===== src/rtl/zbt_frame_copier.sv =====
// zbt_frame_copier: copies one frame from a source ZBT bank to a destination
// bank. Each word passes through a per-lane pixel transform on the way.
// Reads are issued only on one hcount phase, so the copy shares the source
// bank with the display path. The copy starts at the next frame origin.
//
// Ports:
//   clk, reset        sole clock; synchronous active-high reset
//   start             one-cycle request to copy one frame (only seen in IDLE)
//   mode, thresh      transform select (0 pass, 1 invert, 2 threshold, 3 fill)
//   hcount, vcount    display raster position
//   rd_addr, rd_data  source bank; data valid READ_LAT clocks after the address
//   wr_addr, wr_data  destination bank write port, qualified by wr_en
//   busy, done        busy is high while a copy is in progress; done pulses
//                     when the copy completes
module zbt_frame_copier #(
  parameter int unsigned ADDR_W      = 19,
  parameter int unsigned PIX_W       = 9,
  parameter int unsigned DATA_W      = 36,
  parameter int unsigned FRAME_WORDS = 76800,
  parameter int unsigned READ_LAT    = 2,
  parameter logic [1:0]  SLOT        = 2'd1
) (
  input  logic              clk,
  input  logic              reset,
  input  logic              start,
  input  logic [1:0]        mode,
  input  logic [PIX_W-1:0]  thresh,
  input  logic [10:0]       hcount,
  input  logic [9:0]        vcount,
  output logic [ADDR_W-1:0] rd_addr,
  input  logic [DATA_W-1:0] rd_data,
  output logic [ADDR_W-1:0] wr_addr,
  output logic [DATA_W-1:0] wr_data,
  output logic              wr_en,
  output logic              busy,
  output logic              done
);

  localparam int unsigned     LANES     = DATA_W / PIX_W;
  localparam logic [ADDR_W-1:0] LAST_ADDR = ADDR_W'(FRAME_WORDS - 1);

  localparam logic [2:0] S_IDLE  = 3'd0;
  localparam logic [2:0] S_ALIGN = 3'd1;
  localparam logic [2:0] S_COPY  = 3'd2;
  localparam logic [2:0] S_DRAIN = 3'd3;
  localparam logic [2:0] S_DONE  = 3'd4;

  logic [2:0]          state;
  logic [2:0]          next_state;
  logic [ADDR_W-1:0]   ptr;
  logic [1:0]          mode_q;
  logic [PIX_W-1:0]    thresh_q;
  logic [READ_LAT-1:0] pipe_v;
  logic [ADDR_W-1:0]   pipe_a [READ_LAT];
  logic                issue_c;
  logic                origin_c;
  logic                pipe_empty_c;

  assign issue_c      = (state == S_COPY) && (hcount[1:0] == SLOT);
  assign origin_c     = (hcount == 11'd0) && (vcount == 10'd0);
  assign pipe_empty_c = (pipe_v == '0);

  // Per-lane pixel transform applied to each word on its way to the destination.
  function automatic logic [DATA_W-1:0] xform(input logic [1:0]        m,
                                               input logic [PIX_W-1:0]  th,
                                               input logic [DATA_W-1:0] d);
    logic [DATA_W-1:0] r;
    r = d;
    for (int unsigned i = 0; i < LANES; i++) begin
      case (m)
        2'd0:    r[i*PIX_W +: PIX_W] = d[i*PIX_W +: PIX_W];
        2'd1:    r[i*PIX_W +: PIX_W] = ~d[i*PIX_W +: PIX_W];
        2'd2:    r[i*PIX_W +: PIX_W] = (d[i*PIX_W +: PIX_W] >= th) ? '1 : '0;
        default: r[i*PIX_W +: PIX_W] = '1;
      endcase
    end
    return r;
  endfunction

  // State register.
  always_ff @(posedge clk) begin
    if (reset) state <= S_IDLE;
    else       state <= next_state;
  end

  // Next-state logic.
  always_comb begin
    next_state = state;
    case (state)
      S_IDLE:  if (start) next_state = S_ALIGN;
      S_ALIGN: if (origin_c) next_state = S_COPY;
      S_COPY:  if (issue_c && (ptr == LAST_ADDR)) next_state = S_DRAIN;
      S_DRAIN: if (pipe_empty_c) next_state = S_DONE;
      S_DONE:  next_state = S_IDLE;
      default: next_state = S_IDLE;
    endcase
  end

  // Datapath: read pointer, in-flight tag pipeline and registered outputs.
  always_ff @(posedge clk) begin
    if (reset) begin
      ptr      <= '0;
      mode_q   <= '0;
      thresh_q <= '0;
      pipe_v   <= '0;
      for (int unsigned i = 0; i < READ_LAT; i++) pipe_a[i] <= '0;
      rd_addr  <= '0;
      wr_addr  <= '0;
      wr_data  <= '0;
      wr_en    <= 1'b0;
      busy     <= 1'b0;
      done     <= 1'b0;
    end else begin
      if ((state == S_IDLE) && start) begin
        mode_q   <= mode;
        thresh_q <= thresh;
      end

      // Pointer saturates at the last address; DRAIN stops further issues.
      if ((state == S_ALIGN) && origin_c) ptr <= '0;
      else if (issue_c && (ptr != LAST_ADDR)) ptr <= ptr + ADDR_W'(1);

      if (issue_c) rd_addr <= ptr;

      // Tag pipeline tracks which address the returning rd_data belongs to.
      pipe_v[0] <= issue_c;
      pipe_a[0] <= ptr;
      for (int unsigned i = 1; i < READ_LAT; i++) begin
        pipe_v[i] <= pipe_v[i-1];
        pipe_a[i] <= pipe_a[i-1];
      end

      wr_en <= pipe_v[READ_LAT-1];
      if (pipe_v[READ_LAT-1]) begin
        wr_addr <= pipe_a[READ_LAT-1];
        wr_data <= xform(mode_q, thresh_q, rd_data);
      end

      busy <= (next_state == S_ALIGN) || (next_state == S_COPY) ||
              (next_state == S_DRAIN);
      done <= (next_state == S_DONE);
    end
  end

endmodule


===== config.mk =====
export PLATFORM = ihp-sg13g2
export DESIGN_NAME = zbt_frame_copier
export DESIGN_NICKNAME = d
export VERILOG_FILES = /design/src/rtl/zbt_frame_copier.sv
export SDC_FILE = /design/constraint.sdc
export NUM_CORES = 1
export LEC_CHECK = 0
export BUFFER_PORTS_ARGS = -buffer_cell sg13g2_buf_2
export CAP_MARGIN = 0
export CORE_UTILIZATION = 51
export CTS_BUF_LIST = sg13g2_buf_8
export DETAILED_ROUTE_END_ITERATION = 10
export PLACE_DENSITY = 0.87
export SYNTH_ARGS = -nofsm -noshare
export SYNTH_HDL_FRONTEND = slang
export SYNTH_SLANG_ARGS = --single-unit

===== constraint.sdc =====
create_clock -name clk -period 1.3 [get_ports clk]
set_input_delay 0.26 -clock clk [delete_from_list [all_inputs] [get_ports clk]]
set_output_delay 0.26 -clock clk [all_outputs]
set_load 0.01 [all_outputs]

# Word-level counts from Yosys, hierarchy flattened
# Memories as Yosys holds them, arrays and structs flattened. A register that Yosys moved wholly into a read port is not among the register bits.
# Index checks and enable logic that the tools add are counted.
[totals]
reg_bits = 93
mem_bits_rw = 38
input_bits = 71
out_inout_bits = 77
elab_cells = 66
memories = 1
[op_classes]
addsub = 1
magnitude_cmp = 4
n_eq_ne = 12
n_mux = 18
bitwise = 6
n_reduce_logical = 14
[memory_table]
columns = ["memory", "words", "word_bits", "rd", "rd_ports_with_merged_regs", "write_ports", "line", "source"]
rows = [
  ["pipe_a", 2, 19, 2, 1, 2, "54", "logic [ADDR_W-1:0] pipe_a [READ_LAT];"],
]
[ops]
columns = ["operator", "n"]
rows = [
  ["9-bit case mux with 3 select lines", 4],
  ["19-bit two-way mux", 2],
  ["9-bit >= comparator", 4],
  ["9-bit two-way mux", 4],
  ["9-bit NOT", 4],
  ["19-bit by 1-bit adder with 19-bit output, second input constant", 1],
  ["19-bit by 17-bit == test with 1-bit output, second input constant", 1],
  ["19-bit by 17-bit inequality test with 1-bit output, second input constant", 1],
  ["3-bit by 2-bit == test with 1-bit output, second input constant", 4],
  ["3-bit two-way mux", 4],
  ["3-bit case mux with 4 select lines", 1],
  ["11-bit zero test", 1],
  ["10-bit zero test", 1],
  ["3-bit by 1-bit == test with 1-bit output, second input constant", 2],
  ["1-bit logical AND", 6],
  ["2-bit by 1-bit == test with 1-bit output, second input constant", 2],
  ["2-bit zero test", 2],
  ["3-bit == test, second input constant", 1],
  ["3-bit zero test", 1],
  ["1-bit two-way mux", 3],
  ["2-bit == test, second input constant", 1],
  ["1-bit logical OR", 2],
  ["1-bit OR", 2],
  ["2-bit OR reduction", 1],
]

# Logic depth before layout (Yosys ltp)
# Gate-level depths: netlist of the first run.
[logic_depth]
ltp_word = 8
depth_mapped = 9
mapped_depth_nobuf = 6

# Least setup slack after synthesis of the first run
# No wires, ideal clock.
[synth_path]
path_kind = "reg-to-reg"
from = "register state[0]"
to = "register ptr[13]"
setup_time_ns = 0.119
arrival_time_ns = 1.124
required_ns = 1.181
slack_ns = 0.057
stages_incl_launch_ff = 10
n_path_buf = 3
synth_period_minus_slack_ns = 1.243
cell_sequence = "dfrbpq_1 buf_8 nor2_2 and4_1 buf_8 nand3_1 buf_4 nor4_1 xnor2_1 nor2_1"
[synth_between]
elab_chain_len = 3
elab_cells_between_ends = 6
cone_classes = "eq/ne: 2; reduce/logical: 4"
[synth_rtl]
columns = ["element", "line", "source"]
rows = [
  ["start: declaration", "48", "logic [2:0] state;"],
  ["start signal: assignment", "83", "else state <= next_state;"],
  ["3-bit by 1-bit == test with 1-bit output or 3-bit by 2-bit == test with 1-bit output (tied branches)", "120, 59", ""],
  ["1-bit logical AND (on tied branches)", "120, 59", ""],
  ["2-bit OR reduction (no source line) or 1-bit logical AND (tied branches)", "n/a", ""],
  ["end signal: assignment", "121", "else if (issue_c && (ptr != LAST_ADDR)) ptr <= ptr + ADDR_W'(1);"],
  ["end: declaration", "50", "logic [ADDR_W-1:0] ptr;"],
]
# Parallel ways exist; a longest one is shown, timed or not.
# A chain may end at the register's enable or synchronous reset.

# Final worst setup path of the first run
[layout_path]
from = "register ptr[9]"
to = "register ptr[4]"
[layout_between]
elab_chain_len = 2
[layout_rtl]
columns = ["element", "line"]
rows = [
  ["19-bit by 17-bit inequality test with 1-bit output", "121"],
  ["1-bit logical AND", "121"],
]
# Every way passes these cells.

==> summary.md, run 1 <==
| Metric | Value |
|---|---|
| Status | `complete, but fails checks` |
| Failing checks | `fanout limit` |
| GP Congestion | `0.590` |
| Area fraction in compound gates after synthesis | `0.135` |
| CP Capture Type | `flip-flop` |
| Ys flop type | `dfrbpq_1` |
| Die height | `196 um` |
| Fin area | `between 0.015 and 0.02 mm^2` |
| FP Rows | `42` |
| Warnings, synthesis | `1` |
| Worst Skew | `0.00910 ns` |
| HP Class | `input pin to flip-flop` |
| Worst-margin pin slew | `0.253 ns` |
| Input/output buffers | `147` |
| MaxCap Viol Count | `0` |
| Cts hold-fix bufs | `0` |
| Clock latency on the worst-skew pair | `0.30 ns` |
| Std-Cell Core Area | `0.0255 mm^2` |
| Slew headroom | `0.899` |
| Final Hold Viols | `0` |
| Vias per std cell | `5.31` |
| First-pass GRT wire length | `approximately 42,000 um` |
| DRT iter0 DRCs | `303` |
| Max-fanout violation count | `1` |
| CP required | `1.46 ns` |
| Cts bufs inserted | `49` |
| Tap Cells | `0` |
| Flop and latch count out of synthesis | `149` |
| FF+latch area | `0.00730 mm^2` |
| P_leak | `0.623 uW` |
| Fmax | `slightly below 800 MHz` |
| Min Clock Period, post-route | `1.28 ns` |
| Final nets | `1,265` |
| Antenna viol nets, final | `0` |
| Cell variety after synth | `31` |
| Wirelength per Cell | `22.4 um` |
| Crit path arrival time | `1.44 ns` |
| Xor and xnor area share after synthesis | `0.0426` |
| Synth top area share | `0.549` |
| Detailed placement HPWL | `roughly 21,000 um` |
| CTS tree | `done` |
| Largest cells by area after synthesis | `dfrbpq_1, a21oi_1, nand2_1` |
| Starting Density | `0.521` |
| Unrepaired setup endpoints after global routing | `yes` |
| Final worst hold slack | `0.140 ns` |
| CTS clock-pin slew for the worst setup and hold paths | `0.03 ns` |
| Final setup margin | `0.0197 ns` |
| Mean Syn Cell Area | `16.7 um^2` |
| Routed wire length | `27,000 um` |
| Synth Cell Area | `0.0133 mm^2` |
| Drt first pass iters | `7` |
| Via count | `approximately 6,400` |
| H-tree depth | `5` |
| CTS Buffer Depth | `3` |
| Peak supply drop | `9.02 mV` |
| Initial antenna violation count | `0` |
| Multi-input logic area | `about 0.0053 mm^2` |
| Largest family of logic cells by synthesized area | `simple AND/OR/NAND/NOR gates` |
| # clock sinks | `149` |
| Cell chain of the critical path | `nand3_1 -> nor4_2 -> nand4_1 -> buf_1 -> nor2_2 -> nor2_1 -> nor3_1` |
| Final Setup Violations | `0` |
| Slew Viols, Final | `0` |
| Dpl ws | `-0.0193 ns` |
| Sequential cell area fraction in the yosys report | `0.549` |
| Top cell type by total area after synthesis | `dfrbpq_1` |
| CP startpoint kind | `flip-flop` |
| GRT overflow | `0` |
| Number of global-route vias before repair | `6,440` |
| Post-synthesis simple-gate area fraction | `0.214` |
| Die Area | `0.0386 mm^2` |
| Ant. Diodes | `0` |
| Area Growth Syn to Fin | `30.4%` |
| # fillers | `1,199` |
| Die W | `196 um` |
| Crit path largest cell delay | `between 0.2 and 0.25 ns` |
| Final period utilization | `0.985` |
| CP max stage cell | `nand4_1` |
| Setup CP Type | `flip-flop to flip-flop` |
| DRC viols | `0` |
| Post-Synthesis Cells | `around 800` |
| Placed Area | `0.0160 mm^2` |
| Largest net degree at the start of global routing | `17` |
| Core Util, Final | `0.679` |
| Mux cell area share after synthesis | `0` |
| Gr usage total | `0.0923` |
| Fraction of layout cells with a size suffix above 1 | `0.193` |
| Total power per unit cell area | `633 mW/mm^2` |
| Num ports | `148` |
| Root buffer cell | `buf_8` |
| CP max FO | `5` |
==> flip-flops by register name, indices dropped and copies added (netlist names) <==
signal and count:
wr_data 36, mode_q 2, thresh_q 9, pipe_v 2
state 3, rd_addr 19, wr_en 1, pipe_a 38
ptr 19, busy 1, wr_addr 19
==> cells in the final DEF (no fill, tap or decap), types with 3 or more instances in the layout <==
cell	count
nor4_1	6
nor2_2	3
a21o_1	3
a22oi_1	7
buf_1	96
nand2_1	95
inv_1	42
nand2b_1	40
nand3b_1	3
buf_8	55
nand4_1	7
a21oi_1	92
nor3_1	10
nor2b_1	65
buf_2	161
nor2_1	48
dfrbpq_1	148
tiehi	149
and4_1	3
and2_1	22
xnor2_1	38
o21ai_1	65
nor4_2	8
nand3_1	6
a221oi_1	17
==> report_power, final <==
part           switching [uW]  total, uW  internal, uW
clock network            1430       4210          2780
logic                     298        505           206
registers                23.5       6260          6240
==> metrics by stage <==
step                instances  total power (uW)  TNS [ns]
floorplan                 946              6620         0
global placement         1135              6790         0
detailed placement       1135              6800   -0.0548
CTS                      1195             11000         0
global route             1203             11300    -0.348
finish                   1203             11000         0
==> final timing paths <==
check	to	slack (ns)	start	cells past startpoint
setup / recovery	ptr[4]	0.02	ptr[9]	7
hold / removal	thresh_q[3]	0.14	thresh[3]	3
setup reg to reg	ptr[4]	0.02	ptr[9]	7
hold reg to reg	pipe_a[1][5]	0.26	pipe_a[0][5]	1
==> worst max-delay path: cells and delay by family (launching register included) <==
kind,cells,cell delay (ns)
and+or+nand+nor,6,0.82
buffers and inverters,1,0.13
DFF,1,0.19
==> cells in the mapped netlist, types with 3 or more instances <==
cell type / count
buf_2: 9
o21ai_1: 65
buf_1: 49
and4_1: 3
nor4_2: 5
dfrbpq_1: 149
nand2_1: 95
nor2b_1: 65
a21o_1: 4
nand4_1: 7
and2_1: 22
a22oi_1: 7
nand2b_1: 40
nor4_1: 9
a221oi_1: 17
xnor2_1: 38
inv_1: 31
nand3b_1: 3
nor3_1: 11
buf_8: 4
nor2_1: 49
a21oi_1: 92
nand3_1: 6
buf_4: 5
and3_1: 3
==> routing by layer <==
layer | GRT usage | routed length (um) | up-vias
Metal4 | 0.00517 | 1220 | 4
Metal1 | - | - | 3434
Metal2 | 0.226 | 13800 | 2764
Metal5 | 0 | 65 | -
Metal3 | 0.147 | 11900 | 186
==> cell type report <==
cell class | count | share of cell area
inverters | 31 | 0.00973
repair buffers | 264 | 0.133
flip-flops and latches | 149 | 0.421
tie cells | 149 | 0.0624
clock inverters | 11 | 0.00345
clock buffers | 49 | 0.0667
multi-input cells | 550 | 0.303
==> kinds of logic (layout without fill, tap and decap cells) <==
group,Yosys count,after routing
flip-flops,149,149
XOR/XNOR,39,39
buffers and inverters,98,355
other,1,149
AND/OR/NAND/NOR,326,326
AO/OA/AOI/OAI,185,185
==> what timing repair did <==
item,4_1_cts,5_1_grt
setup endpoints to repair,1,25
pin swaps,0,11
setup buffers,0,8
hold endpoints to repair,0,0
resized for setup,2,9
Power figures use the tool's default switching activity.
==> inputs of run 2 (changes only) <==
--- a/config.mk
+++ b/config.mk
@@ -7,10 +7,11 @@
 export LEC_CHECK = 0
 export BUFFER_PORTS_ARGS = -buffer_cell sg13g2_buf_2
 export CAP_MARGIN = 0
-export CORE_UTILIZATION = 51
+export CORE_MARGIN = 35
+export CORE_UTILIZATION = 55
 export CTS_BUF_LIST = sg13g2_buf_8
 export DETAILED_ROUTE_END_ITERATION = 10
-export PLACE_DENSITY = 0.87
+export PLACE_DENSITY = 0.89
 export SYNTH_ARGS = -nofsm -noshare
 export SYNTH_HDL_FRONTEND = slang
 export SYNTH_SLANG_ARGS = --single-unit
==> constraint.sdc (replaced) <==
create_clock -name clk -period 1.2 [get_ports clk]
set_input_delay 0.24 -clock clk [delete_from_list [all_inputs] [get_ports clk]]
set_output_delay 0.24 -clock clk [all_outputs]
set_load 0.01 [all_outputs]
==> run 2 against run 1 <==
Compared with the run above:
- the run ends with fanout limit, setup timing unresolved
- utilization up 8.5 points
- clock skew shrank 0.0034 ns
- first-iteration DRC count increased by 38%
- sequential power increased by 8.5%
- hold slack got worse by 0.034 ns
- critical path type unchanged
- clock power up 8.8%
- clock-buffer cell count is the same
- fmax hardly changed
- combinational power increased by 19%
==> summary.md, run 2 (synthesis gave the netlist of run 1 again) <==
| Metric | Value |
|---|---|
| Hold Startpoint | `thresh[1]` |
| Worst-margin pin slew | `0.257 ns` |
| FF+latch area | `0.00732 mm^2` |
| GP Congestion | `0.567` |
| MaxCap Viol Count | `0` |
| Cts hold-fix bufs | `0` |
| Root buffer cell | `buf_8` |
| Worst Hold End | `thresh_q[1]` |
| FP Rows | `40` |
| Multi-input logic area | `0.00541 mm^2` |
| Die W | `225 um` |
| R2R depth | `8` |
| CP startpoint kind | `flip-flop` |
| Area Growth Syn to Fin | `34.7%` |
| Setup CP Type | `flip-flop to flip-flop` |
| P_sw | `~1900 uW` |
| Min-Delay Path Depth | `3` |
| Metal3 wire len | `13,300 um` |
| Num ports | `148` |
| Total power per unit cell area | `between 600 and 700 mW/mm^2` |
| Cell-internal power | `about 10,000 uW` |
| Final setup margin | `-0.0814 ns` |
| P_leak | `0.471 uW` |
| CTS Buffer Depth | `3` |
| Gr usage total | `0.0770` |
| Vias per std cell | `5.46` |
| Fraction of layout cells with a size suffix above 1 | `0.234` |
| Peak supply drop | `roughly 8.7 mV` |
| Setup slack, reg-to-reg | `-0.08 ns` |
| Busiest grt layer | `Metal2` |
| CP Capture Type | `flip-flop` |
| Routed wire length | `between 30,000 and 40,000 um` |
| Number of global-route vias before repair | `6,630` |
| Failing checks | `fanout limit, setup timing` |
| Unrepaired setup endpoints after global routing | `yes` |
| CTS clock-pin slew for the worst setup and hold paths | `0.03 ns` |
| Clock power frac | `0.383` |
| CTS tree | `done` |
| Starting Density | `0.567` |
| Tap Cells | `0` |
| Initial antenna violation count | `0` |
| Reg2reg start | `ptr[1]` |
| GR Metal4 Demand/Resource | `0.00510` |
| Wirelength per Cell | `25.1 um` |
| # clock sinks | `149` |
| Min Clock Period, post-route | `1.28 ns` |
| Drt first pass iters | `5` |
| Sequential fraction of design power | `0.567` |
| CP required | `1.36 ns` |
| Placed cells | `1,154` |
| Via count | `6,766` |
| Metal4 WL | `1960 um` |
| Leading registers by flop count | `pipe_a (38), wr_data (36)` |
| Die Area | `0.0508 mm^2` |
| H-tree depth | `5` |
| GRT Metal3 Usage | `0.123` |
| First-pass GRT wire length | `45,500 um` |
| HP Class | `input pin to flip-flop` |
| Sw frac | `0.162` |
| Most frequent cells in the layout | `buf_2, tiehi, dfrbpq_1` |
| CP max FO | `5` |
| Slew headroom | `0.898` |
| DRC viols | `0` |
| Final nets | `approximately 1,300` |
| Final Setup Violations | `5` |
| GR Util Metal2 | `0.186` |
| Die height | `between 200 and 250 um` |
| # fillers | `958` |
| Logic pwr share | `0.050` |
| Final Hold Viols | `0` |
| Slew Viols, Final | `0` |
| Fmax | `a little under 800 MHz` |
| Final period utilization | `1.07` |
| FF-to-FF End | `ptr[11]` |
| Input/output buffers | `147` |
| DRT iter0 DRCs | `418` |
| Cts bufs inserted | `49` |
| Ant. Diodes | `0` |
| Std-Cell Core Area | `0.0234 mm^2` |
| Worst Skew | `0.00566 ns` |
| Antenna viol nets, final | `0` |
| Top reg by flops | `pipe_a` |
| Dpl ws | `-0.149 ns` |
| GRT overflow | `0` |
| Core Util, Final | `0.764` |
| Number of flip-flops in the largest register | `38` |
| Largest net degree at the start of global routing | `17` |
| Crit path arrival time | `1.44 ns` |
| Commonest non-fill, non-tap cell in the layout | `buf_2` |
| Detailed placement HPWL | `23,800 um` |
| Max-fanout violation count | `1` |
| Fin cells | `roughly 1,200` |
| Clock latency on the worst-skew pair | `0.30 ns` |
| WL Metal2 | `15,900 um` |
| Status | `complete, but fails checks` |
[run 2: cell types whose count changed in the layout (fill, tap and decap cells not counted), sizes merged]
| cell | change |
|---|---|
| buf | +36 |
[run 2: power groups by stage]
| stage | clock, uW | sequential, uW | combinational (uW) |
|---|---|---|---|
| after floorplan | 0 | 6820 | 355 |
| after global placement | 0 | 6840 | 514 |
| after detailed placement | 0 | 6840 | 530 |
| after CTS | 4620 | 6790 | 536 |
| after global routing | 4860 | 6780 | 656 |
| final | 4580 | 6790 | 600 |
[run 2: worst max-delay path by stage]
stage                          from  endpoint  slack (ns)  cells past startpoint
after CTS                    ptr[9]    ptr[0]       -0.01                      8
after global placement    vcount[5]   ptr[15]       -0.10                      7
final                        ptr[1]   ptr[11]       -0.08                      8
after floorplan            state[0]   ptr[13]       0.004                      9
after global routing        ptr[13]    ptr[2]       -0.14                      8
after detailed placement  vcount[5]   ptr[15]       -0.15                      7
[run 2: cell type report]
| class | count | area share |
|---|---|---|
| flip-flops and latches | 149 | 0.409 |
| multi-input cells | 550 | 0.302 |
| repair buffers | 300 | 0.151 |
| clock buffers | 49 | 0.0645 |
| tie cells | 149 | 0.0604 |
| inverters | 31 | 0.00963 |
| clock inverters | 11 | 0.00334 |
[run 2: per-stage QoR]
| stage | hold WS (ns) | power (uW) | area [um^2] | TNS [ns] |
|---|---|---|---|---|
| 2_1_floorplan | 0.246 | 7170 | 14400 | 0 |
| 5_1_grt | 0.0825 | 12300 | 17900 | -1.93 |
| 3_5_place_dp | 0.248 | 7370 | 16200 | -2.78 |
| 4_1_cts | 0.0901 | 11900 | 17400 | -0.0107 |
| 3_3_place_gp | 0.249 | 7350 | 16200 | -1.50 |
| 6_report | 0.107 | 12000 | 17900 | -0.112 |
[run 2: routing by layer]
metal	vias up	share of wire
Metal4	0	0.063
Metal3	283	0.43
Metal5	-	0
Metal2	2984	0.51
Metal1	3499	-
[run 2: what timing repair did]
item | in CTS | in global routing
setup endpoints to repair | 23 | 58
setup buffers | 3 | 24
resized for setup | 7 | 54
pin swaps | 14 | 36
[run 2: critical path, stage by stage (launching register included)]
cell and delay (ns):
dfrbpq_2 0.18, and3_1 0.13, and4_1 0.18, nand3_1 0.11
buf_4 0.12, buf_4 0.09, nor4_2 0.10, xnor2_1 0.12
nor2_1 0.12
==> inputs of run 3 (changes only) <==
--- a/config.mk
+++ b/config.mk
@@ -7,11 +7,10 @@
 export LEC_CHECK = 0
 export BUFFER_PORTS_ARGS = -buffer_cell sg13g2_buf_2
 export CAP_MARGIN = 0
-export CORE_MARGIN = 35
 export CORE_UTILIZATION = 55
 export CTS_BUF_LIST = sg13g2_buf_8
 export DETAILED_ROUTE_END_ITERATION = 10
-export PLACE_DENSITY = 0.89
+export PLACE_DENSITY = 0.82
 export SYNTH_ARGS = -nofsm -noshare
 export SYNTH_HDL_FRONTEND = slang
 export SYNTH_SLANG_ARGS = --single-unit
==> run 3 against run 2 <==
Compared with the run above:
- via count shrank 5.5%
- largest power group unchanged
- sequential power barely moved
- largest cell class unchanged
- hold slack gained 0.0024 ns
- the run still ends with fanout limit, setup timing unresolved
- cell area decreased by 1.6%
- clock skew is 0.0030 ns higher
- clock power is essentially flat
- sequential share of layout area up 0.67 points
- first-iteration DRC count shrank 5.7%
==> summary.md, run 3 (synthesis gave the netlist of run 1 again) <==
| Metric | Value |
|---|---|
| Metal4 WL | `675 um` |
| Slew headroom | `0.906` |
| P_leak | `around 0.47 uW` |
| Peak supply drop | `roughly 12 mV` |
| CP startpoint kind | `flip-flop` |
| MaxCap Viol Count | `0` |
| Status | `complete, but fails checks` |
| Cts bufs inserted | `49` |
| CP startpoint | `ptr[3]` |
| CP max FO | `5` |
| Critical Path End | `ptr[12]` |
| Failing checks | `fanout limit, setup timing` |
| Setup slack, reg-to-reg | `-0.02 ns` |
| FP Rows | `40` |
| # fillers | `approximately 1,000` |
| Wirelength per Cell | `approximately 22 um` |
| Min Clock Period, post-route | `1.22 ns` |
| Number of global-route vias before repair | `6,610` |
| FF-to-FF End | `ptr[12]` |
| Std-Cell Core Area | `0.0234 mm^2` |
| Starting Density | `0.567` |
| Worst Skew | `0.00866 ns` |
| Final period utilization | `1.01` |
| Detailed placement HPWL | `20,700 um` |
| GP Congestion | `0.601` |
| Worst-margin pin slew | `0.235 ns` |
| Number of flip-flops in the largest register | `38` |
| Final total power | `11,900 uW` |
| Tap Cells | `0` |
| CP required | `1.38 ns` |
| Vias per std cell | `5.24` |
| Final Hold Viols | `0` |
| Unrepaired setup endpoints after global routing | `yes` |
| DRC viols | `0` |
| # clock sinks | `roughly 150` |
| Top reg by flops | `pipe_a` |
| CTS tree | `done` |
| Largest net degree at the start of global routing | `17` |
| Initial antenna violation count | `0` |
| Root buffer cell | `buf_8` |
| Leading registers by flop count | `pipe_a (38), wr_data (36)` |
| Slew Viols, Final | `0` |
| DRT iter0 DRCs | `394` |
| Commonest non-fill, non-tap cell in the layout | `buf_2` |
| Dpl ws | `-0.115 ns` |
| Metal3 wire len | `12,000 um` |
| Final Setup Violations | `2` |
| Final nets | `1,282` |
| WL Metal2 | `between 10,000 and 15,000 um` |
| Num ports | `148` |
| Cts hold-fix bufs | `0` |
| Reg2reg start | `ptr[3]` |
| Clock latency on the worst-skew pair | `0.31 ns` |
| Setup CP Type | `flip-flop to flip-flop` |
| Area Growth Syn to Fin | `32.5%` |
| Fmax | `822 MHz` |
| GRT overflow | `0` |
| Antenna viol nets, final | `0` |
| Ant. Diodes | `0` |
| Via count | `6,392` |
| Total power per unit cell area | `676 mW/mm^2` |
| R2R depth | `7` |
| CP Capture Type | `flip-flop` |
| First-pass GRT wire length | `41,800 um` |
| Most frequent cells in the layout | `buf_2, tiehi, dfrbpq_1` |
| Die Area | `around 0.036 mm^2` |
| H-tree depth | `5` |
| Die height | `190 um` |
| Gr usage total | `0.0989` |
| Die W | `about 190 um` |
| Input/output buffers | `147` |
| Setup_tns | `-0.0229 ns` |
| Max-fanout violation count | `1` |
| CTS Buffer Depth | `3` |
| Fraction of layout cells with a size suffix above 1 | `0.218` |
| Crit path arrival time | `between 1 and 1.5 ns` |
| Routed wire length | `27,200 um` |
| CTS clock-pin slew for the worst setup and hold paths | `0.03 ns` |
| Final setup margin | `-0.0161 ns` |
| HP Class | `input pin to flip-flop` |
| Drt first pass iters | `4` |
==> run 3: cell types whose count changed in the layout (fill, tap and decap cells not counted), moves of 2 or more <==
cell,delta
a21oi_2,-11
a21oi_1,+11
buf_2,-4
buf_8,-5
buf_1,-9
inv_2,-2
inv_1,+2
==> run 3: how the worst min path moves through the flow <==
stage                             from           end  slack, ns  cells past startpoint
after global routing         thresh[7]   thresh_q[7]       0.09                      3
after floorplan           pipe_a[0][0]  pipe_a[1][0]       0.25                      1
after global placement    pipe_a[0][5]  pipe_a[1][5]       0.25                      1
after detailed placement  pipe_a[0][1]  pipe_a[1][1]       0.25                      1
final                        thresh[7]   thresh_q[7]       0.11                      3
after CTS                    thresh[7]   thresh_q[7]       0.09                      3
==> run 3: timing repair <==
| item | 4_1_cts | 5_1_grt |
|---|---|---|
| gates resized for setup | 4 | 35 |
| setup endpoints to repair | 30 | 60 |
| endpoints found under the hold margin | 0 | 0 |
| setup buffers | 1 | 11 |
| gates cloned | 0 | 0 |
| pin swaps | 5 | 35 |
==> run 3: layout make-up <==
cell class                 count  area [um^2]  area share
clock buffer                  49         1160      0.0656
multi-input combinational    550         5360       0.304
sequential                   149         7320       0.415
timing repair buffer         281         2470       0.141
clock inverter                11         59.9     0.00340
tie                          149         1080      0.0614
inverter                      31          169     0.00958
==> run 3: report_power, final <==
part           internal (uW)  switching, uW  total (uW)
clock network           3010           1540        4550
registers               6770           22.8        6790
logic                    235            333         568
==> run 3: per-layer routing <==
layer,GRT usage,vias to the layer above,share of wire
Metal1,-,3466,-
Metal5,0,-,0.00018
Metal3,0.165,149,0.44
Metal4,0.00160,2,0.025
Metal2,0.237,2775,0.53
==> run 3: metrics by stage <==
step / cells / instance area, um^2 / hold slack, ns / util
floorplan: 946 / 14400 / 0.246 / -
global placement: 1149 / 16100 / 0.248 / 0.689
detailed placement: 1149 / 16100 / 0.248 / 0.689
CTS: 1210 / 17400 / 0.0899 / 0.741
global route: 1220 / 17600 / 0.0860 / 0.751
finish: 1220 / 17600 / 0.109 / 0.751
==> run 3: critical path: stages, from the launching register on <==
cell and delay [ns]:
dfrbpq_1 0.17, and3_1 0.14, and4_1 0.17, nand3_1 0.15, buf_4 0.14, nor4_2 0.15
xnor2_1 0.11, nor2_1 0.06
